The PDK used here is ASAP7 with modified .lib files: the timing, capacitance and power values were changed, while the .lef, .gds and wire RC files are unchanged. All results below are for the modified .lib, and differ from what the original PDK gives.

<file path="config.mk">
export PLATFORM = asap7
export DESIGN_NAME = commit_trace_fifo
export DESIGN_NICKNAME = d
export VERILOG_FILES = /design/src/rtl/commit_trace_fifo.sv
export SDC_FILE = /design/constraint.sdc
export NUM_CORES = 2
export LEC_CHECK = 0
export BUFFER_PORTS_ARGS = -buffer_cell BUFx2_ASAP7_75t_R
export CELL_PAD_IN_SITES_DETAIL_PLACEMENT = 0
export CELL_PAD_IN_SITES_GLOBAL_PLACEMENT = 2
export CORE_MARGIN = 1.5
export CORE_UTILIZATION = 35
export CORNER = TC
export DETAILED_ROUTE_END_ITERATION = 12
export GPL_ROUTABILITY_DRIVEN = 0
export GPL_TIMING_DRIVEN = 0
export PLACE_DENSITY = 0.71
export SLEW_MARGIN = 40
export SYNTH_ARGS = -nofsm -noshare
export SYNTH_HDL_FRONTEND = slang
export SYNTH_SLANG_ARGS = --single-unit
export TC_NLDM_LIB_FILES = /design/modified/asap7sc7p5t_AO_RVT_TT_nldm_211120.lib /design/modified/asap7sc7p5t_INVBUF_RVT_TT_nldm_220122.lib /design/modified/asap7sc7p5t_OA_RVT_TT_nldm_211120.lib /design/modified/asap7sc7p5t_SIMPLE_RVT_TT_nldm_211120.lib /design/modified/asap7sc7p5t_SEQ_RVT_TT_nldm_220123.lib
export TNS_END_PERCENT = 30
</file>
<file path="constraint.sdc">
# times in ps, capacitances in fF
create_clock -name clk_i -period 822 [get_ports clk_i]
set_input_delay 0 -clock clk_i [delete_from_list [all_inputs] [get_ports clk_i]]
set_output_delay 0 -clock clk_i [all_outputs]
set_load 10 [all_outputs]
</file>
<file path="src/rtl/commit_trace_fifo.sv">
// Commit trace FIFO: captures retired-instruction records into a circular buffer and drains them over valid/ready.
// Optional macro TRACE_FILTER_NOP_EN suppresses capture of canonical NOPs and bubbles.
module commit_trace_fifo #(
  parameter int XLEN  = 32,
  parameter int DEPTH = 16,
  parameter int SEQ_W = 16
) (
  input  logic                     clk_i,
  input  logic                     rstn_i,
  input  logic                     enable_i,
  input  logic                     clear_i,
  input  logic                     stall_i,
  input  logic [XLEN-1:0]          pc_i,
  input  logic [XLEN-1:0]          instr_i,
  input  logic [4:0]               reg_addr_i,
  input  logic [XLEN-1:0]          reg_data_i,
  output logic                     trace_valid_o,
  input  logic                     trace_ready_i,
  output logic [XLEN-1:0]          trace_pc_o,
  output logic [XLEN-1:0]          trace_instr_o,
  output logic [4:0]               trace_rd_addr_o,
  output logic [XLEN-1:0]          trace_rd_data_o,
  output logic [SEQ_W-1:0]         trace_seq_o,
  output logic [$clog2(DEPTH):0]   count_o,
  output logic                     overflow_o,
  output logic [SEQ_W-1:0]         drop_cnt_o
);

  localparam int PTR_W = $clog2(DEPTH);
  localparam int CNT_W = PTR_W + 1;

  logic [XLEN-1:0]  pc_mem    [DEPTH];
  logic [XLEN-1:0]  instr_mem [DEPTH];
  logic [4:0]       rd_mem    [DEPTH];
  logic [XLEN-1:0]  data_mem  [DEPTH];
  logic [SEQ_W-1:0] seq_mem   [DEPTH];

  logic [PTR_W-1:0] wr_ptr;
  logic [PTR_W-1:0] rd_ptr;
  logic [PTR_W-1:0] rd_next;
  logic [CNT_W-1:0] count;
  logic [CNT_W-1:0] count_next;
  logic [SEQ_W-1:0] seq;
  logic [SEQ_W-1:0] drop_cnt;
  logic             overflow;
  logic             commit;
  logic             full;
  logic             pop;
  logic             push;
  logic             drop;
  logic             head_hit;

  always_comb begin
    commit = enable_i & ~stall_i;
`ifdef TRACE_FILTER_NOP_EN
    commit = commit & (instr_i != XLEN'('h13)) & (instr_i != '0);
`endif
    full     = (count == CNT_W'(DEPTH));
    pop      = trace_valid_o & trace_ready_i;
    push     = commit & (~full | pop);
    drop     = commit & full & ~pop;
    rd_next  = rd_ptr + PTR_W'(pop);
    count_next = count;
    if (push && !pop) begin
      count_next = count + CNT_W'(1);
    end else if (pop && !push) begin
      count_next = count - CNT_W'(1);
    end
    // The next head slot is being written this cycle (push into empty, or push+pop at count 1)
    head_hit = push & (wr_ptr == rd_next);
  end

  always_ff @(posedge clk_i) begin
    if (rstn_i && push) begin
      pc_mem[wr_ptr]    <= pc_i;
      instr_mem[wr_ptr] <= instr_i;
      rd_mem[wr_ptr]    <= reg_addr_i;
      data_mem[wr_ptr]  <= reg_data_i;
      seq_mem[wr_ptr]   <= seq;
    end
  end

  always_ff @(posedge clk_i) begin
    if (!rstn_i) begin
      wr_ptr          <= '0;
      rd_ptr          <= '0;
      count           <= '0;
      seq             <= '0;
      overflow        <= 1'b0;
      drop_cnt        <= '0;
      trace_pc_o      <= '0;
      trace_instr_o   <= '0;
      trace_rd_addr_o <= '0;
      trace_rd_data_o <= '0;
      trace_seq_o     <= '0;
    end else begin
      if (push) begin
        wr_ptr <= wr_ptr + PTR_W'(1);
      end
      rd_ptr <= rd_next;
      count  <= count_next;
      // Dropped commits still consume a sequence number so the gap is visible downstream
      if (commit) begin
        seq <= seq + SEQ_W'(1);
      end
      if (drop) begin
        overflow <= 1'b1;
        if (clear_i) begin
          drop_cnt <= SEQ_W'(1);
        end else if (drop_cnt != '1) begin
          drop_cnt <= drop_cnt + SEQ_W'(1);
        end
      end else if (clear_i) begin
        overflow <= 1'b0;
        drop_cnt <= '0;
      end
      if (count_next != '0) begin
        if (head_hit) begin
          trace_pc_o      <= pc_i;
          trace_instr_o   <= instr_i;
          trace_rd_addr_o <= reg_addr_i;
          trace_rd_data_o <= reg_data_i;
          trace_seq_o     <= seq;
        end else begin
          trace_pc_o      <= pc_mem[rd_next];
          trace_instr_o   <= instr_mem[rd_next];
          trace_rd_addr_o <= rd_mem[rd_next];
          trace_rd_data_o <= data_mem[rd_next];
          trace_seq_o     <= seq_mem[rd_next];
        end
      end
    end
  end

  assign trace_valid_o = (count != '0);
  assign count_o       = count;
  assign overflow_o    = overflow;
  assign drop_cnt_o    = drop_cnt;

endmodule

</file>
<file path="asap7_excerpts/config.mk">
# Some lines of asap7/config.mk
# A value set with ?= is a default, which the design's own settings replace.
export DONT_USE_CELLS          = *x1p*_ASAP7* *xp*_ASAP7*
export DONT_USE_CELLS          += SDF* ICG*
export MIN_ROUTING_LAYER       ?= M2
export MIN_CLK_ROUTING_LAYER   ?= M4
export MAX_ROUTING_LAYER       ?= M7
</file>
<file path="asap7_excerpts/tech.lef">
# Some lines of asap7/lef/asap7_tech_1x_201209.lef
LAYER M1
  TYPE ROUTING ;
  DIRECTION VERTICAL ;
  PITCH 0.036 ;
  WIDTH 0.018 ;
END M1
LAYER M2
  TYPE ROUTING ;
  DIRECTION HORIZONTAL ;
  WIDTH 0.018 ;
  PITCH 0.045 0.036 ;
END M2
LAYER M3
  TYPE ROUTING ;
  DIRECTION VERTICAL ;
  PITCH 0.036 ;
  WIDTH 0.018 ;
END M3
LAYER M4
  TYPE ROUTING ;
  DIRECTION HORIZONTAL ;
  PITCH 0.048 ;
  WIDTH 0.024 ;
END M4
LAYER M5
  TYPE ROUTING ;
  DIRECTION VERTICAL ;
  PITCH 0.048 ;
  WIDTH 0.024 ;
END M5
LAYER M6
  TYPE ROUTING ;
  DIRECTION HORIZONTAL ;
  PITCH 0.064 ;
  WIDTH 0.032 ;
END M6
LAYER M7
  TYPE ROUTING ;
  DIRECTION VERTICAL ;
  PITCH 0.064 ;
  WIDTH 0.032 ;
  TYPE ROUTING ;
  DIRECTION VERTICAL ;
END M7
# Some lines of asap7/lef/asap7sc7p5t_28_R_1x_220121a.lef
SITE asap7sc7p5t
  CLASS CORE ;
  SIZE 0.054 BY 0.270 ;
END asap7sc7p5t
</file>
<file path="asap7_excerpts/setRC.tcl">
# Some lines of asap7/setRC.tcl
# kohm/um and fF/um, for estimates until the routed wires are extracted.
set_layer_rc -layer M2 -resistance 4.62311E-02 -capacitance 1.84542E-01
set_layer_rc -layer M3 -resistance 3.63251E-02 -capacitance 1.53955E-01
set_layer_rc -layer M4 -resistance 2.03083E-02 -capacitance 1.89434E-01
set_layer_rc -layer M5 -resistance 1.93005E-02 -capacitance 1.71593E-01
set_layer_rc -layer M6 -resistance 1.18619E-02 -capacitance 1.76146E-01
set_layer_rc -layer M7 -resistance 1.25311E-02 -capacitance 1.47030E-01
set_wire_rc -signal -resistance 3.23151E-02 -capacitance 1.73323E-01
set_wire_rc -clock -resistance 5.13971E-02 -capacitance 1.44549E-01
</file>
<file path="asap7_excerpts/modified/cells.lib">
/* modified .lib: these are not the original PDK's values */
/* An excerpt, not the whole library; the values are the modified ones that the flow read. Cells:
   for some kinds of gate, the type with the most total area after synthesis. It also covers part of
   the worst setup path after synthesis. Some of that path's arcs have their delay table, with only
   the index points near the path's slews and loads. Further tables are examples, with their first
   few index points only. Units and nominal conditions, the same in each file, are given once.
   Everything else is left out. */
/* /design/modified/asap7sc7p5t_AO_RVT_TT_nldm_211120.lib (modified) */
library (asap7sc7p5t_AO_RVT_TT_nldm_211120) {
  delay_model : table_lookup;
  capacitive_load_unit (1,ff);
  leakage_power_unit : "1pW";
  time_unit : "1ps";
  voltage_unit : "1V";
  input_threshold_pct_fall : 50;
  input_threshold_pct_rise : 50;
  nom_voltage : 0.7;
  output_threshold_pct_fall : 50;
  output_threshold_pct_rise : 50;
  slew_lower_threshold_pct_fall : 10;
  slew_lower_threshold_pct_rise : 10;
  slew_upper_threshold_pct_fall : 90;
  slew_upper_threshold_pct_rise : 90;
  lu_table_template (delay_template_7x7_x1) {
    variable_1 : input_net_transition;
    variable_2 : total_output_net_capacitance;
  }
  power_lut_template (power_template_7x7_x1) {
    variable_1 : input_transition_time;
    variable_2 : total_output_net_capacitance;
  }
  cell (AO21x1_ASAP7_75t_R) {
    area : 0.08748;
    leakage_power () {
      value : 106.773;
    }
    pin (Y) {
      direction : output;
      function : "(A1 * A2) + (B)";
      internal_power () {
        related_pin : "B";
        when : "(!A1 * !A2)";
        rise_power (power_template_7x7_x1) {
          index_1 ("5, 10, 20");
          index_2 ("0.72, 1.44");
          values ( \
            "0.0768147, 0.0798958", \
            "0.0736531, 0.0765601", \
            "0.0705554, 0.0730054" \
          );
        }
      }
    }
    pin (A1) {
      direction : input;
      capacitance : 0.722832;
      rise_capacitance : 0.722832;
      fall_capacitance : 0.711723;
    }
    pin (A2) {
      direction : input;
      capacitance : 0.741026;
      rise_capacitance : 0.741026;
      fall_capacitance : 0.740493;
    }
    pin (B) {
      direction : input;
      capacitance : 0.741958;
      rise_capacitance : 0.733863;
      fall_capacitance : 0.741958;
    }
  }
  cell (AOI211x1_ASAP7_75t_R) {
    area : 0.17496;
    pin (Y) {
      direction : output;
      function : "(!A1 * !B * !C) + (!A2 * !B * !C)";
      timing () {
        related_pin : "A2";
        timing_sense : negative_unate;
        timing_type : combinational;
        cell_rise (delay_template_7x7_x1) {
          index_1 ("20, 40, 80");
          index_2 ("2.88, 5.76");
          values ( \
            "23.1908, 36.4349", \
            "26.2805, 39.5905", \
            "30.9146, 45.4636" \
          );
        }
      }
    }
    pin (A1) {
      direction : input;
      capacitance : 1.06776;
      rise_capacitance : 1.05737;
      fall_capacitance : 1.06776;
    }
    pin (A2) {
      direction : input;
      capacitance : 1.17658;
      rise_capacitance : 1.15606;
      fall_capacitance : 1.17658;
    }
    pin (B) {
      direction : input;
      capacitance : 1.14487;
      rise_capacitance : 1.12705;
      fall_capacitance : 1.14487;
    }
    pin (C) {
      direction : input;
      capacitance : 1.25345;
      rise_capacitance : 1.25345;
      fall_capacitance : 1.25256;
    }
  }
}
/* /design/modified/asap7sc7p5t_INVBUF_RVT_TT_nldm_220122.lib (modified) */
library (asap7sc7p5t_INVBUF_RVT_TT_nldm_211120) {
  lu_table_template (delay_template_7x7_x1) {
    variable_1 : input_net_transition;
    variable_2 : total_output_net_capacitance;
  }
  cell (BUFx2_ASAP7_75t_R) {
    area : 0.0729;
    leakage_power () {
      value : 184.175;
    }
    pin (Y) {
      direction : output;
      function : "A";
    }
    pin (A) {
      direction : input;
      capacitance : 0.512908;
      rise_capacitance : 0.512908;
      fall_capacitance : 0.512861;
    }
  }
  cell (BUFx3_ASAP7_75t_R) {
    area : 0.08748;
    pin (Y) {
      direction : output;
      function : "A";
      timing () {
        related_pin : "A";
        timing_sense : positive_unate;
        timing_type : combinational;
        cell_rise (delay_template_7x7_x1) {
          index_1 ("5, 10, 20");
          index_2 ("2.88, 5.76");
          values ( \
            "17.2107, 21.3054", \
            "18.918, 23.0101", \
            "22.0875, 26.1522" \
          );
        }
      }
    }
    pin (A) {
      direction : input;
      capacitance : 0.604406;
      rise_capacitance : 0.604406;
      fall_capacitance : 0.604383;
    }
  }
  cell (INVx1_ASAP7_75t_R) {
    area : 0.04374;
    leakage_power () {
      value : 58.321;
    }
    pin (Y) {
      direction : output;
      function : "!A";
      timing () {
        related_pin : "A";
        timing_sense : negative_unate;
        timing_type : combinational;
        cell_fall (delay_template_7x7_x1) {
          index_1 ("5, 10, 20");
          index_2 ("2.88, 5.76, 11.52, 23.04");
          values ( \
            "11.1164, 19.0601, 34.9712, 66.6222", \
            "12.6113, 20.5268, 36.3469, 68.0521", \
            "15.6414, 23.5424, 39.4391, 71.0044" \
          );
        }
      }
    }
    pin (A) {
      direction : input;
      capacitance : 0.812106;
      rise_capacitance : 0.812106;
      fall_capacitance : 0.811738;
    }
  }
}
/* /design/modified/asap7sc7p5t_OA_RVT_TT_nldm_211120.lib (modified) */
library (asap7sc7p5t_OA_RVT_TT_nldm_211120) {
  lu_table_template (delay_template_7x7_x1) {
    variable_1 : input_net_transition;
    variable_2 : total_output_net_capacitance;
  }
  cell (OA21x2_ASAP7_75t_R) {
    area : 0.10206;
    leakage_power () {
      value : 165.374;
    }
    pin (Y) {
      direction : output;
      function : "(A1 * B) + (A2 * B)";
      timing () {
        related_pin : "A1";
        timing_sense : positive_unate;
        timing_type : combinational;
        cell_rise (delay_template_7x7_x1) {
          index_1 ("5, 10");
          index_2 ("1.44, 2.88");
          values ( \
            "11.7795, 13.8391", \
            "12.6289, 14.6871" \
          );
        }
      }
    }
    pin (A1) {
      direction : input;
      capacitance : 0.532497;
      rise_capacitance : 0.525259;
      fall_capacitance : 0.532497;
    }
    pin (A2) {
      direction : input;
      capacitance : 0.561495;
      rise_capacitance : 0.560567;
      fall_capacitance : 0.561495;
    }
    pin (B) {
      direction : input;
      capacitance : 0.549748;
      rise_capacitance : 0.549748;
      fall_capacitance : 0.542507;
    }
  }
}
/* /design/modified/asap7sc7p5t_SIMPLE_RVT_TT_nldm_211120.lib (modified) */
library (asap7sc7p5t_SIMPLE_RVT_TT_nldm_211120) {
  lu_table_template (delay_template_7x7_x1) {
    variable_1 : input_net_transition;
    variable_2 : total_output_net_capacitance;
  }
  power_lut_template (power_template_7x7_x1) {
    variable_1 : input_transition_time;
    variable_2 : total_output_net_capacitance;
  }
  cell (AND3x1_ASAP7_75t_R) {
    area : 0.08748;
    leakage_power () {
      value : 168.269;
    }
    pin (Y) {
      direction : output;
      function : "(A * B * C)";
    }
    pin (A) {
      direction : input;
      capacitance : 0.542575;
      rise_capacitance : 0.541974;
      fall_capacitance : 0.542575;
    }
    pin (B) {
      direction : input;
      capacitance : 0.508774;
      rise_capacitance : 0.508774;
      fall_capacitance : 0.497813;
    }
    pin (C) {
      direction : input;
      capacitance : 0.508107;
      rise_capacitance : 0.508107;
      fall_capacitance : 0.496135;
    }
  }
  cell (AND4x1_ASAP7_75t_R) {
    area : 0.10206;
    pin (Y) {
      direction : output;
      function : "(A * B * C * D)";
      timing () {
        related_pin : "C";
        timing_sense : positive_unate;
        timing_type : combinational;
        cell_rise (delay_template_7x7_x1) {
          index_1 ("5, 10");
          index_2 ("0.72, 1.44, 2.88");
          values ( \
            "18.0561, 20.6363, 24.9626", \
            "18.6924, 21.2648, 25.5932" \
          );
        }
      }
    }
    pin (A) {
      direction : input;
      capacitance : 0.54705;
      rise_capacitance : 0.545986;
      fall_capacitance : 0.54705;
    }
    pin (B) {
      direction : input;
      capacitance : 0.508319;
      rise_capacitance : 0.508319;
      fall_capacitance : 0.497875;
    }
    pin (C) {
      direction : input;
      capacitance : 0.50536;
      rise_capacitance : 0.50536;
      fall_capacitance : 0.493203;
    }
    pin (D) {
      direction : input;
      capacitance : 0.522357;
      rise_capacitance : 0.522357;
      fall_capacitance : 0.510418;
    }
  }
  cell (NAND2x1_ASAP7_75t_R) {
    area : 0.08748;
    leakage_power () {
      value : 81.1996;
    }
    pin (Y) {
      direction : output;
      function : "(!A) + (!B)";
      timing () {
        related_pin : "A";
        timing_sense : negative_unate;
        timing_type : combinational;
        cell_rise (delay_template_7x7_x1) {
          index_1 ("5, 10");
          index_2 ("0.72, 1.44");
          values ( \
            "8.09414, 10.4062", \
            "9.43215, 11.8201" \
          );
        }
      }
    }
    pin (A) {
      direction : input;
      capacitance : 0.92087;
      rise_capacitance : 0.92087;
      fall_capacitance : 0.887193;
    }
    pin (B) {
      direction : input;
      capacitance : 0.921008;
      rise_capacitance : 0.919624;
      fall_capacitance : 0.921008;
    }
  }
  cell (NOR2x1_ASAP7_75t_R) {
    area : 0.08748;
    leakage_power () {
      value : 86.1659;
    }
    pin (Y) {
      direction : output;
      function : "(!A * !B)";
      timing () {
        related_pin : "A";
        timing_sense : negative_unate;
        timing_type : combinational;
        cell_rise (delay_template_7x7_x1) {
          index_1 ("5, 10, 20");
          index_2 ("0.72, 1.44, 2.88");
          values ( \
            "9.59102, 12.4904, 18.2021", \
            "11.1448, 14.0671, 19.8085", \
            "13.6119, 16.8636, 22.6358" \
          );
        }
      }
      internal_power () {
        related_pin : "B";
        rise_power (power_template_7x7_x1) {
          index_1 ("5, 10");
          index_2 ("0.72, 1.44, 2.88");
          values ( \
            "0.289663, 0.29534, 0.299419", \
            "0.280479, 0.289215, 0.291638" \
          );
        }
      }
    }
    pin (A) {
      direction : input;
      capacitance : 0.931265;
      rise_capacitance : 0.896281;
      fall_capacitance : 0.931265;
    }
    pin (B) {
      direction : input;
      capacitance : 0.945977;
      rise_capacitance : 0.945977;
      fall_capacitance : 0.94368;
    }
  }
  cell (OR3x1_ASAP7_75t_R) {
    area : 0.08748;
    leakage_power () {
      value : 116.568;
    }
    pin (Y) {
      direction : output;
      function : "(A) + (B) + (C)";
    }
    pin (A) {
      direction : input;
      capacitance : 0.792622;
      rise_capacitance : 0.792622;
      fall_capacitance : 0.789812;
    }
    pin (B) {
      direction : input;
      capacitance : 0.741103;
      rise_capacitance : 0.725936;
      fall_capacitance : 0.741103;
    }
    pin (C) {
      direction : input;
      capacitance : 0.741486;
      rise_capacitance : 0.724904;
      fall_capacitance : 0.741486;
    }
  }
  cell (OR5x1_ASAP7_75t_R) {
    area : 0.11664;
    pin (Y) {
      direction : output;
      function : "(A) + (B) + (C) + (D) + (E)";
      timing () {
        related_pin : "B";
        timing_sense : positive_unate;
        timing_type : combinational;
        cell_fall (delay_template_7x7_x1) {
          index_1 ("40, 80, 160");
          index_2 ("1.44, 2.88, 5.76");
          values ( \
            "32.4512, 36.9412, 44.2983", \
            "37.3639, 42.0235, 49.5172", \
            "44.6113, 49.2632, 56.9299" \
          );
        }
      }
    }
    pin (A) {
      direction : input;
      capacitance : 0.692326;
      rise_capacitance : 0.692326;
      fall_capacitance : 0.690498;
    }
    pin (B) {
      direction : input;
      capacitance : 0.629354;
      rise_capacitance : 0.613929;
      fall_capacitance : 0.629354;
    }
    pin (C) {
      direction : input;
      capacitance : 0.627128;
      rise_capacitance : 0.611261;
      fall_capacitance : 0.627128;
    }
    pin (D) {
      direction : input;
      capacitance : 0.627972;
      rise_capacitance : 0.612435;
      fall_capacitance : 0.627972;
    }
    pin (E) {
      direction : input;
      capacitance : 0.677965;
      rise_capacitance : 0.661302;
      fall_capacitance : 0.677965;
    }
  }
  cell (XNOR2x2_ASAP7_75t_R) {
    area : 0.16038;
    leakage_power () {
      value : 357.171;
    }
    pin (Y) {
      direction : output;
      function : "(A * B) + (!A * !B)";
      timing () {
        related_pin : "A";
        timing_sense : positive_unate;
        timing_type : combinational;
        when : "B";
        cell_rise (delay_template_7x7_x1) {
          index_1 ("5, 10, 20");
          index_2 ("1.44, 2.88, 5.76");
          values ( \
            "19.6628, 22.9812, 28.6799", \
            "20.6995, 24.0175, 29.7173", \
            "22.7182, 26.0251, 31.7038" \
          );
        }
      }
    }
    pin (A) {
      direction : input;
      capacitance : 1.29363;
      rise_capacitance : 1.28796;
      fall_capacitance : 1.29363;
    }
    pin (B) {
      direction : input;
      capacitance : 1.25066;
      rise_capacitance : 1.25066;
      fall_capacitance : 1.11157;
    }
  }
}
/* /design/modified/asap7sc7p5t_SEQ_RVT_TT_nldm_220123.lib (modified) */
library (asap7sc7p5t_SEQ_RVT_TT_nldm_220123) {
  lu_table_template (delay_template_7x7) {
    variable_1 : input_net_transition;
    variable_2 : total_output_net_capacitance;
  }
  power_lut_template (passive_power_template_7x1) {
    variable_1 : input_transition_time;
  }
  cell (DFFHQNx1_ASAP7_75t_R) {
    area : 0.2916;
    leakage_power () {
      value : 241.224;
    }
    pin (QN) {
      direction : output;
      function : "IQN";
      timing () {
        related_pin : "CLK";
        timing_sense : non_unate;
        timing_type : rising_edge;
        cell_rise (delay_template_7x7) {
          index_1 ("5, 10");
          index_2 ("0.72, 1.44, 2.88");
          values ( \
            "30.4756, 33.643, 38.8017", \
            "31.5973, 34.7683, 39.9281" \
          );
        }
      }
    }
    pin (CLK) {
      direction : input;
      capacitance : 0.583925;
      rise_capacitance : 0.583594;
      fall_capacitance : 0.583925;
      internal_power () {
        when : "(!D * !QN)";
        fall_power (passive_power_template_7x1) {
          index_1 ("5, 10, 20");
          values ( \
            "0.602529, 0.598925, 0.592731" \
          );
        }
      }
    }
    pin (D) {
      direction : input;
      capacitance : 0.687351;
      rise_capacitance : 0.687351;
      fall_capacitance : 0.683518;
    }
    ff (IQN,IQNN) {
      clocked_on : "CLK";
      next_state : "!D";
    }
  }
}
</file>
The following results are with the modified .lib, not the original.
[Word-level counts from Yosys, hierarchy flattened]
Memories as Yosys holds them, arrays and structs flattened. A register that Yosys moved wholly into a read port is not among the register bits.
Cells that the tools add are included.
W data, S select, Z words.
Word-level totals
  word-level logic and storage cells: 53
  bits in latches: 0
  RAM bits: 1872
  input bits: 107
  memory bits (read-only): 0
  memories: 5
  flip-flop bits (word level): 46
Memory list
  data_mem: depth 16, bits a word 32, read ports 1, clocked after memory_dff 1, wr ports 1, line 35  | logic [XLEN-1:0] data_mem [DEPTH];
  instr_mem: depth 16, bits a word 32, read ports 1, clocked after memory_dff 1, wr ports 1, line 33  | logic [XLEN-1:0] instr_mem [DEPTH];
  pc_mem: depth 16, bits a word 32, read ports 1, clocked after memory_dff 1, wr ports 1, line 32  | logic [XLEN-1:0] pc_mem [DEPTH];
  seq_mem: depth 16, bits a word 16, read ports 1, clocked after memory_dff 1, wr ports 1, line 36  | logic [SEQ_W-1:0] seq_mem [DEPTH];
  rd_mem: depth 16, bits a word 5, read ports 1, clocked after memory_dff 1, wr ports 1, line 34  | logic [4:0] rd_mem [DEPTH];
Operators by class
  reductions and logical operators: 15
  equal/unequal tests: 2
  shift operators: 0
  multipliers: 0
  magnitude comparators: 0
  div/mod/pow operators: 0
  $add $sub $neg: 6
  bitwise gates (word level): 9
  multiplexer cells: 10
Operators with widths (count)
  $mux W16: 4
  $add A16 B1 Y16 const B: 2
  $ne A16 B16 Y1 const B: 1
  $mux W5: 2
  $reduce_bool A5 Y1: 2
  $logic_not A1 Y1: 7
  $add A5 B1 Y5 const B: 1
  $and A1 B1 Y1: 5
  $eq A5 B5 Y1 const B: 1
  $sub A5 B1 Y5 const B: 1
  $add A4 B1 Y4: 1
  $add A4 B1 Y4 const B: 1
  $mux W1: 4
  $reduce_bool A2 Y1: 2
  $logic_and A1 B1 Y1: 3
  $not A1 Y1: 3
  $reduce_and A2 Y1: 1
  $or A1 B1 Y1: 1

[Logic depth before layout (Yosys ltp)]
  depth after elaboration: 9
  depth in mapped cells: 13
  mapped depth without buffers: 7

[Worst setup path after synthesis]
OpenSTA, ideal clock, no wires.
  kind: reg-to-reg
  from: reg count[3] (netlist: count_o[3])
  to: reg trace_rd_data_o[1] (read register of data_mem)
  stages on the path, launching flop included: 12
  required time: 810.9 ps
  arrival time: 316.5 ps
  path buffers: 4
  path slack: 494.4 ps
  cells stage by stage: DFFHQNx1 BUFx4f INVx1 OR5x1 AOI211x1 OR3x1 AND4x1 BUFx3 BUFx3 BUFx2 OR3x1 AND4x2
On the way
  cells in the longest elaborated chain, start to end: 9
  elaborated cells on any way between the ends: 16
  those cells by class: 3 x add/sub; 1 x eq/ne; 2 x mux; 4 x bitwise; 6 x reduce/logical
Ends and longest elaborated chain
  start, declared: line 41  | logic [CNT_W-1:0] count;
  start signal, assigned: line 101  | count <= count_next;
  $reduce_bool A5 Y1 or $eq A5 B5 Y1 (tied branches): line 135, 58
  $and A1 B1 Y1 or $not A1 Y1 (tied branches): line 59, 60
  $or A1 B1 Y1: line 60  | push = commit & (~full | pop);
  $and A1 B1 Y1: line 60
  $logic_not A1 Y1: line 66  | end else if (pop && !push) begin
  $logic_and A1 B1 Y1: line 66
  $mux W5: line 66
  $mux W5: line 64  | if (push && !pop) begin
  $reduce_bool A5 Y1: line 117  | if (count_next != '0) begin
  end, declared: line 22  | output logic [XLEN-1:0] trace_rd_data_o,
Several ways; a longest one is shown, not always the timed one.
A chain may end at the register's enable or synchronous reset.

[Worst setup path in the final report]
  from: reg count[4] (netlist: count_o[4])
  to: mem instr_mem[11][23]
On the way
  cells in the longest elaborated chain, start to end: 7
  elaborated cells on any way between the ends: 9
  those cells by class: 1 x eq/ne; 2 x mux; 4 x bitwise; 2 x reduce/logical
Ends and longest elaborated chain
  $reduce_bool A5 Y1 or $eq A5 B5 Y1 (tied branches): line 135, 58
  $and A1 B1 Y1 or $not A1 Y1 (tied branches): line 59, 60
  $or A1 B1 Y1 *: line 60
  $and A1 B1 Y1 *: line 60
  $logic_and A1 B1 Y1 *: line 74  | if (rstn_i && push) begin
  $mux W1 *: line 74
  $mux W1 (not written as such) *: line 76  | instr_mem[wr_ptr] <= instr_i;
  end, declared: line 33
Mark *: on every way between the ends. The rest lies on a longest branch, timed or not.

[Use of the excerpt's cells after synthesis]
Cells by type
  DFFHQNx1: count 2035, total area 593.406 µm²
  AO21x1: count 1856, total area 162.363 µm²
  NOR2x1: count 1646, total area 143.992 µm²
  BUFx2: count 1129, total area 82.304 µm²
  AOI211x1: count 469, total area 82.056 µm²
  OA21x2: count 754, total area 76.953 µm²
  AND3x1: count 729, total area 63.773 µm²
  NAND2x1: count 408, total area 35.692 µm²
  OR3x1: count 360, total area 31.493 µm²
  OR5x1: count 123, total area 14.347 µm²
  AND4x1: count 101, total area 10.308 µm²
  INVx1: count 175, total area 7.654 µm²
  BUFx3: count 61, total area 5.336 µm²
  XNOR2x2: count 13, total area 2.085 µm²
  other types (28): count 726, total area 104.218 µm²
  total: count 10585, total area 1415.980 µm²

[Worst setup path after synthesis, arc by arc]
OpenSTA, ideal clock, no wires.
Launch
  kind: reg-to-reg
  clock arrival at the launching flip-flop: 0.0 ps
Arcs
  DFFHQNx1: timing arc CLK to QN, edges rise to rise, input slew 0.0 ps, load capacitance 0.96 fF, arc delay 30.4 ps
  BUFx4f: timing arc A to Y, edges rise to rise, input slew 13.2 ps, load capacitance 7.30 fF, arc delay 23.4 ps
  INVx1: timing arc A to Y, edges rise to fall, input slew 19.4 ps, load capacitance 10.63 fF, arc delay 36.8 ps
  OR5x1: timing arc B to Y, edges fall to fall, input slew 61.7 ps, load capacitance 4.34 fF, arc delay 43.5 ps
  AOI211x1: timing arc A2 to Y, edges fall to rise, input slew 25.8 ps, load capacitance 5.48 fF, arc delay 36.1 ps
  OR3x1: timing arc B to Y, edges rise to rise, input slew 61.9 ps, load capacitance 0.94 fF, arc delay 16.6 ps
  AND4x1: timing arc C to Y, edges rise to rise, input slew 7.9 ps, load capacitance 0.60 fF, arc delay 18.0 ps
  BUFx3: timing arc A to Y, edges rise to rise, input slew 8.5 ps, load capacitance 3.44 fF, arc delay 19.2 ps
  BUFx3: timing arc A to Y, edges rise to rise, input slew 14.0 ps, load capacitance 5.13 fF, arc delay 23.4 ps
  BUFx2: timing arc A to Y, edges rise to rise, input slew 18.7 ps, load capacitance 8.42 fF, arc delay 35.3 ps
  OR3x1: timing arc B to Y, edges rise to rise, input slew 39.2 ps, load capacitance 0.50 fF, arc delay 13.4 ps
  AND4x2: timing arc C to Y, edges rise to rise, input slew 5.4 ps, load capacitance 0.69 fF, arc delay 20.4 ps
End of the path
  arrival time: 316.5 ps
  required time: 810.9 ps
  path slack: 494.4 ps

The following results are with the modified .lib, not the original.
==> metrics.log <==
INFO  metric status = completed
INFO  metric cts-root-to-sink-buffers = 4
INFO  metric synth-async-reset-ratio = 0%
INFO  metric fin_total_pwr = 12,500 µW
INFO  metric synthesis.area = 1420 µm²
INFO  metric synth_cell_types = 42
INFO  metric finalWirelength = 54.5 mm
INFO  metric reg2reg_setup_slack = 278 ps
INFO  metric buffer_ports.inserted = 143
INFO  metric setup.worst_path.start = count_o[4]$_SDFF_PN0_
INFO  metric grt_max_degree = 22
INFO  metric regToRegStartpoint = count_o[4]$_SDFF_PN0_
INFO  metric dieHeight = 66.6 µm
INFO  metric firstDrtPassIters = 6
INFO  metric cell_count_after_synthesis = 10,585
INFO  metric route.vias.total = 111,905
INFO  metric highest_metal_layer_used_by_the_detailed_router = M7
INFO  metric max_freq = 1.84 GHz
INFO  metric maximum_level_of_the_cts_h_tree = 4
INFO  metric internal_portion_of_total_power = 8000 µW
INFO  metric critPathMaxStageDelay = 81 ps
INFO  metric final_net_count = 11,911
INFO  metric cts.reportedPaths.clkPinSlew = 15 ps
INFO  metric post-place-cells = 11,439
INFO  metric post_cts.repair.setup_buffers = 0
INFO  metric fp-row-count = 235
INFO  metric maxCapViolations = 0
INFO  metric startpoint_class_of_the_critical_path = register
INFO  metric endpoint_arrival_time_on_the_critical_path = 658 ps
INFO  metric grt_pass1_vias = 95,100
INFO  metric grt.overflow.total = 0
INFO  metric layout-drive-gt1-share = 32.2%
INFO  metric worstSkewPairLatency = 127 ps
INFO  metric route.detailed.vias_per_inst = 8.87
INFO  metric crit_slowest_cell = BUFx2_ASAP7_75t_R
INFO  metric area.growth.synth_to_final = 12.2%
INFO  metric total_switching_power = 4520 µW
INFO  metric tritoncts = done
INFO  metric totalNegativeSetupSlack = 0 ps
INFO  metric crit_end = instr_mem[11][23]$_DFFE_PP_
INFO  metric timing.max_slew.rel_slack = 44.6%
INFO  metric tightest_slew = 177 ps
INFO  metric hp-class = in2reg
INFO  metric synth_warnings = 1
INFO  metric synth.ff_latch_count = 2,035
INFO  metric antenna-diode-count = 0
INFO  metric timing.final.max_slew_violations = 0
INFO  metric timing.hold.worst_path_depth = 8
INFO  metric core_area = 4030 µm²
INFO  metric seq_area_frac_synth = 41.9%
INFO  metric timing.critical_path.cells = NOR2x1, BUFx2, AO211x2, OR3x1, OR2x2, NOR2x1, BUFx2, BUFx2, NOR2x1, AO21x1, BUFx2
INFO  metric post_layout_nonfiller_instances = 12,612
INFO  metric clock_skew = 11.9 ps
INFO  metric grt_first_pass_wirelength = 72.2 mm
INFO  metric setup_violations = 0
INFO  metric share_clk_of_total_power = 29.5%
INFO  metric p_seq_share = 31.0%
INFO  metric reg2regPathDepth = 11
INFO  metric m4RoutedLength = 6.05 mm
INFO  metric clk_sink_count = 2,035
INFO  metric synth_nets = 10,692
INFO  metric timing_hold_violations_final = 0
INFO  metric design.die.area = 4440 µm²
INFO  metric critical-path-top-cell-by-count = BUFx2_ASAP7_75t_R
INFO  metric rsz0062_at_grt = no
INFO  metric part_of_the_power_in_combinational_logic = 39.5%
INFO  metric final_worst_path_cycle_share = 66.1%
INFO  metric globalRouteTotalUtil = 14.1%
INFO  metric initial_core_util = 35.1%
INFO  metric cp-end-kind = register
INFO  metric detail_route.drc_violations = 0
INFO  metric post_drt_wl_per_cell = 4.32 µm
INFO  metric die_w = 66.6 µm
INFO  metric wl_m2 = 20.8 mm
INFO  metric place_hpwl = 38.5 mm
INFO  metric crit_path_max_fanout = 10
INFO  metric m3_length = 25.7 mm
INFO  metric final_period_minus_worst_setup_slack = 544 ps
INFO  metric pwr_density_cell = 7880 nW/µm²
INFO  metric ant_nets = 0
INFO  metric boundaryPins = 247
INFO  metric cts_root_buf = BUFx16f_ASAP7_75t_R
INFO  metric synthFlopType = DFFHQNx1_ASAP7_75t_R
INFO  metric critical_path_required = 937 ps
INFO  metric num-fill-cells = 19,510
INFO  metric peakVddDrop = 3340 µV
INFO  metric power.switching_fraction = 36.1%
INFO  metric tritoncts.num_buffers = 139
INFO  metric cts_repair_resizes = 0
INFO  metric crit_path_class = reg2reg
INFO  metric capturing_point_of_the_worst_reg2reg_path = instr_mem[11][23]$_DFFE_PP_
INFO  metric initialDrtViolationCount = 2,017
INFO  metric postSynthAreaPerCell = 0.134 µm²
INFO  metric power.leakage = 1.68 µW
[Yosys cell counts (all sizes together), types with 123 or more instances]
cell    count  area (µm²)
BUF      1206        90.0
OR3       360        31.5
NOR2     1647         144
OA21      754        77.0
AO21     1856         162
OR5       123        14.3
AND3      729        63.8
AOI211    469        82.1
AND2      268        23.4
DFFHQN   2035         593
NAND2     408        35.7
INV       175        7.65
OA31      222        48.6
[state kept, by name (all words and copies together) (netlist names), 4 cells and up]
name             flops
wr_ptr               4
instr_mem          512
count_o              5
trace_pc_o          32
trace_instr_o       32
data_mem           512
pc_mem             512
seq                 16
trace_rd_addr_o      5
seq_mem            256
rd_ptr               4
rd_mem              80
trace_rd_data_o     32
drop_cnt_o          16
trace_seq_o         16
[stage by stage]
step	hold WS [ps]	instance area (µm²)	setup WS, ps	util (%)
final	18.9	1590	278	39.4
after global routing	16.9	1590	270	39.4
after CTS	0.0272	1590	286	39.4
after detailed placement	33.3	1450	326	35.9
after global placement	33.8	1450	329	35.9
after floorplan	10.2	1420	494	-
[how the worst min path moves through the flow]
stage / from / endpoint
2_1_floorplan: clear_i / overflow_o$_SDFFE_PN0P_
3_3_place_gp: clear_i / overflow_o$_SDFFE_PN0P_
3_5_place_dp: clear_i / overflow_o$_SDFFE_PN0P_
4_1_cts: pc_i[18] / pc_mem[10][18]$_DFFE_PP_
5_1_grt: pc_i[18] / pc_mem[11][18]$_DFFE_PP_
6_report: pc_i[18] / pc_mem[11][18]$_DFFE_PP_
[power by group through the flow]
stage / Clock [µW] / Sequential, µW / Combinational, µW
global placement: 0 / 3970 / 4800
floorplan: 0 / 3940 / 3710
finish: 3690 / 3880 / 4950
detailed placement: 0 / 3970 / 4810
CTS: 3690 / 3880 / 4910
global route: 3780 / 3890 / 5100
[cell usage in the layout, fill, tap and decap left out, types with 3 or more instances in the layout]
cell type	n
DFFHQNx1_ASAP7_75t_R	2035
BUFx12f_ASAP7_75t_R	3
OAI21x1_ASAP7_75t_R	11
XNOR2x1_ASAP7_75t_R	3
BUFx4f_ASAP7_75t_R	5
AO221x1_ASAP7_75t_R	3
BUFx16f_ASAP7_75t_R	17
OA31x2_ASAP7_75t_R	222
INVx6_ASAP7_75t_R	5
OA21x2_ASAP7_75t_R	754
AO22x1_ASAP7_75t_R	5
AND2x2_ASAP7_75t_R	268
INVx5_ASAP7_75t_R	3
BUFx2_ASAP7_75t_R	2201
BUFx24_ASAP7_75t_R	126
OR2x2_ASAP7_75t_R	18
AND3x1_ASAP7_75t_R	729
OR5x1_ASAP7_75t_R	123
AO32x1_ASAP7_75t_R	10
AND4x2_ASAP7_75t_R	20
BUFx6f_ASAP7_75t_R	8
BUFx10_ASAP7_75t_R	34
OA211x2_ASAP7_75t_R	6
NOR3x1_ASAP7_75t_R	3
NOR2x1_ASAP7_75t_R	1646
INVx1_ASAP7_75t_R	175
XNOR2x2_ASAP7_75t_R	13
AOI211x1_ASAP7_75t_R	469
OR4x1_ASAP7_75t_R	5
AOI21x1_ASAP7_75t_R	4
NAND2x1_ASAP7_75t_R	408
AO21x1_ASAP7_75t_R	1856
INVx2_ASAP7_75t_R	22
INVx3_ASAP7_75t_R	6
OR3x1_ASAP7_75t_R	360
AND4x1_ASAP7_75t_R	101
BUFx3_ASAP7_75t_R	86
INVx4_ASAP7_75t_R	4
OAI22x1_ASAP7_75t_R	121
[metal layers]
layer | vias up | track usage, %
M7 | - | 0
M6 | 4 | 0
M5 | 34 | 3.03
M4 | 751 | 5.19
M3 | 7389 | 28.5
M2 | 64777 | 32.0
M1 | 38950 | -
[area by class of cell]
| type | instances | area, µm² | area share [%] |
|---|---|---|---|
| Tap cell | 707 | 20.6 | 1.30 |
| Inverter | 175 | 7.65 | 0.482 |
| Clock inverter | 43 | 3.92 | 0.247 |
| Buffer | 1206 | 90.0 | 5.66 |
| Sequential cell | 2035 | 593 | 37.3 |
| Multi-Input combinational cell | 7169 | 725 | 45.6 |
| Timing Repair Buffer | 1078 | 79.4 | 5.00 |
| Clock buffer | 199 | 69.1 | 4.35 |
[worst max-delay path, delay by kind of cell (launching register included)]
family          cells  cell delay [ps]
buf+inv             4              203
simple gates        5              162
flops               1               55
compound gates      2               47
[cells by family after synthesis]
logic type,share of synthesized area (%)
buf+inv,6.90
simple gates,23.3
xor+xnor,0.184
compound gates,27.8
flops,41.9
[timing repair]
item / 4_1_cts / 5_1_grt
endpoints found under the setup margin: 0 / 0
hold buffers: 929 / 0
hold endpoints to repair: 1786 / 0
Power figures use the tool's default switching activity.
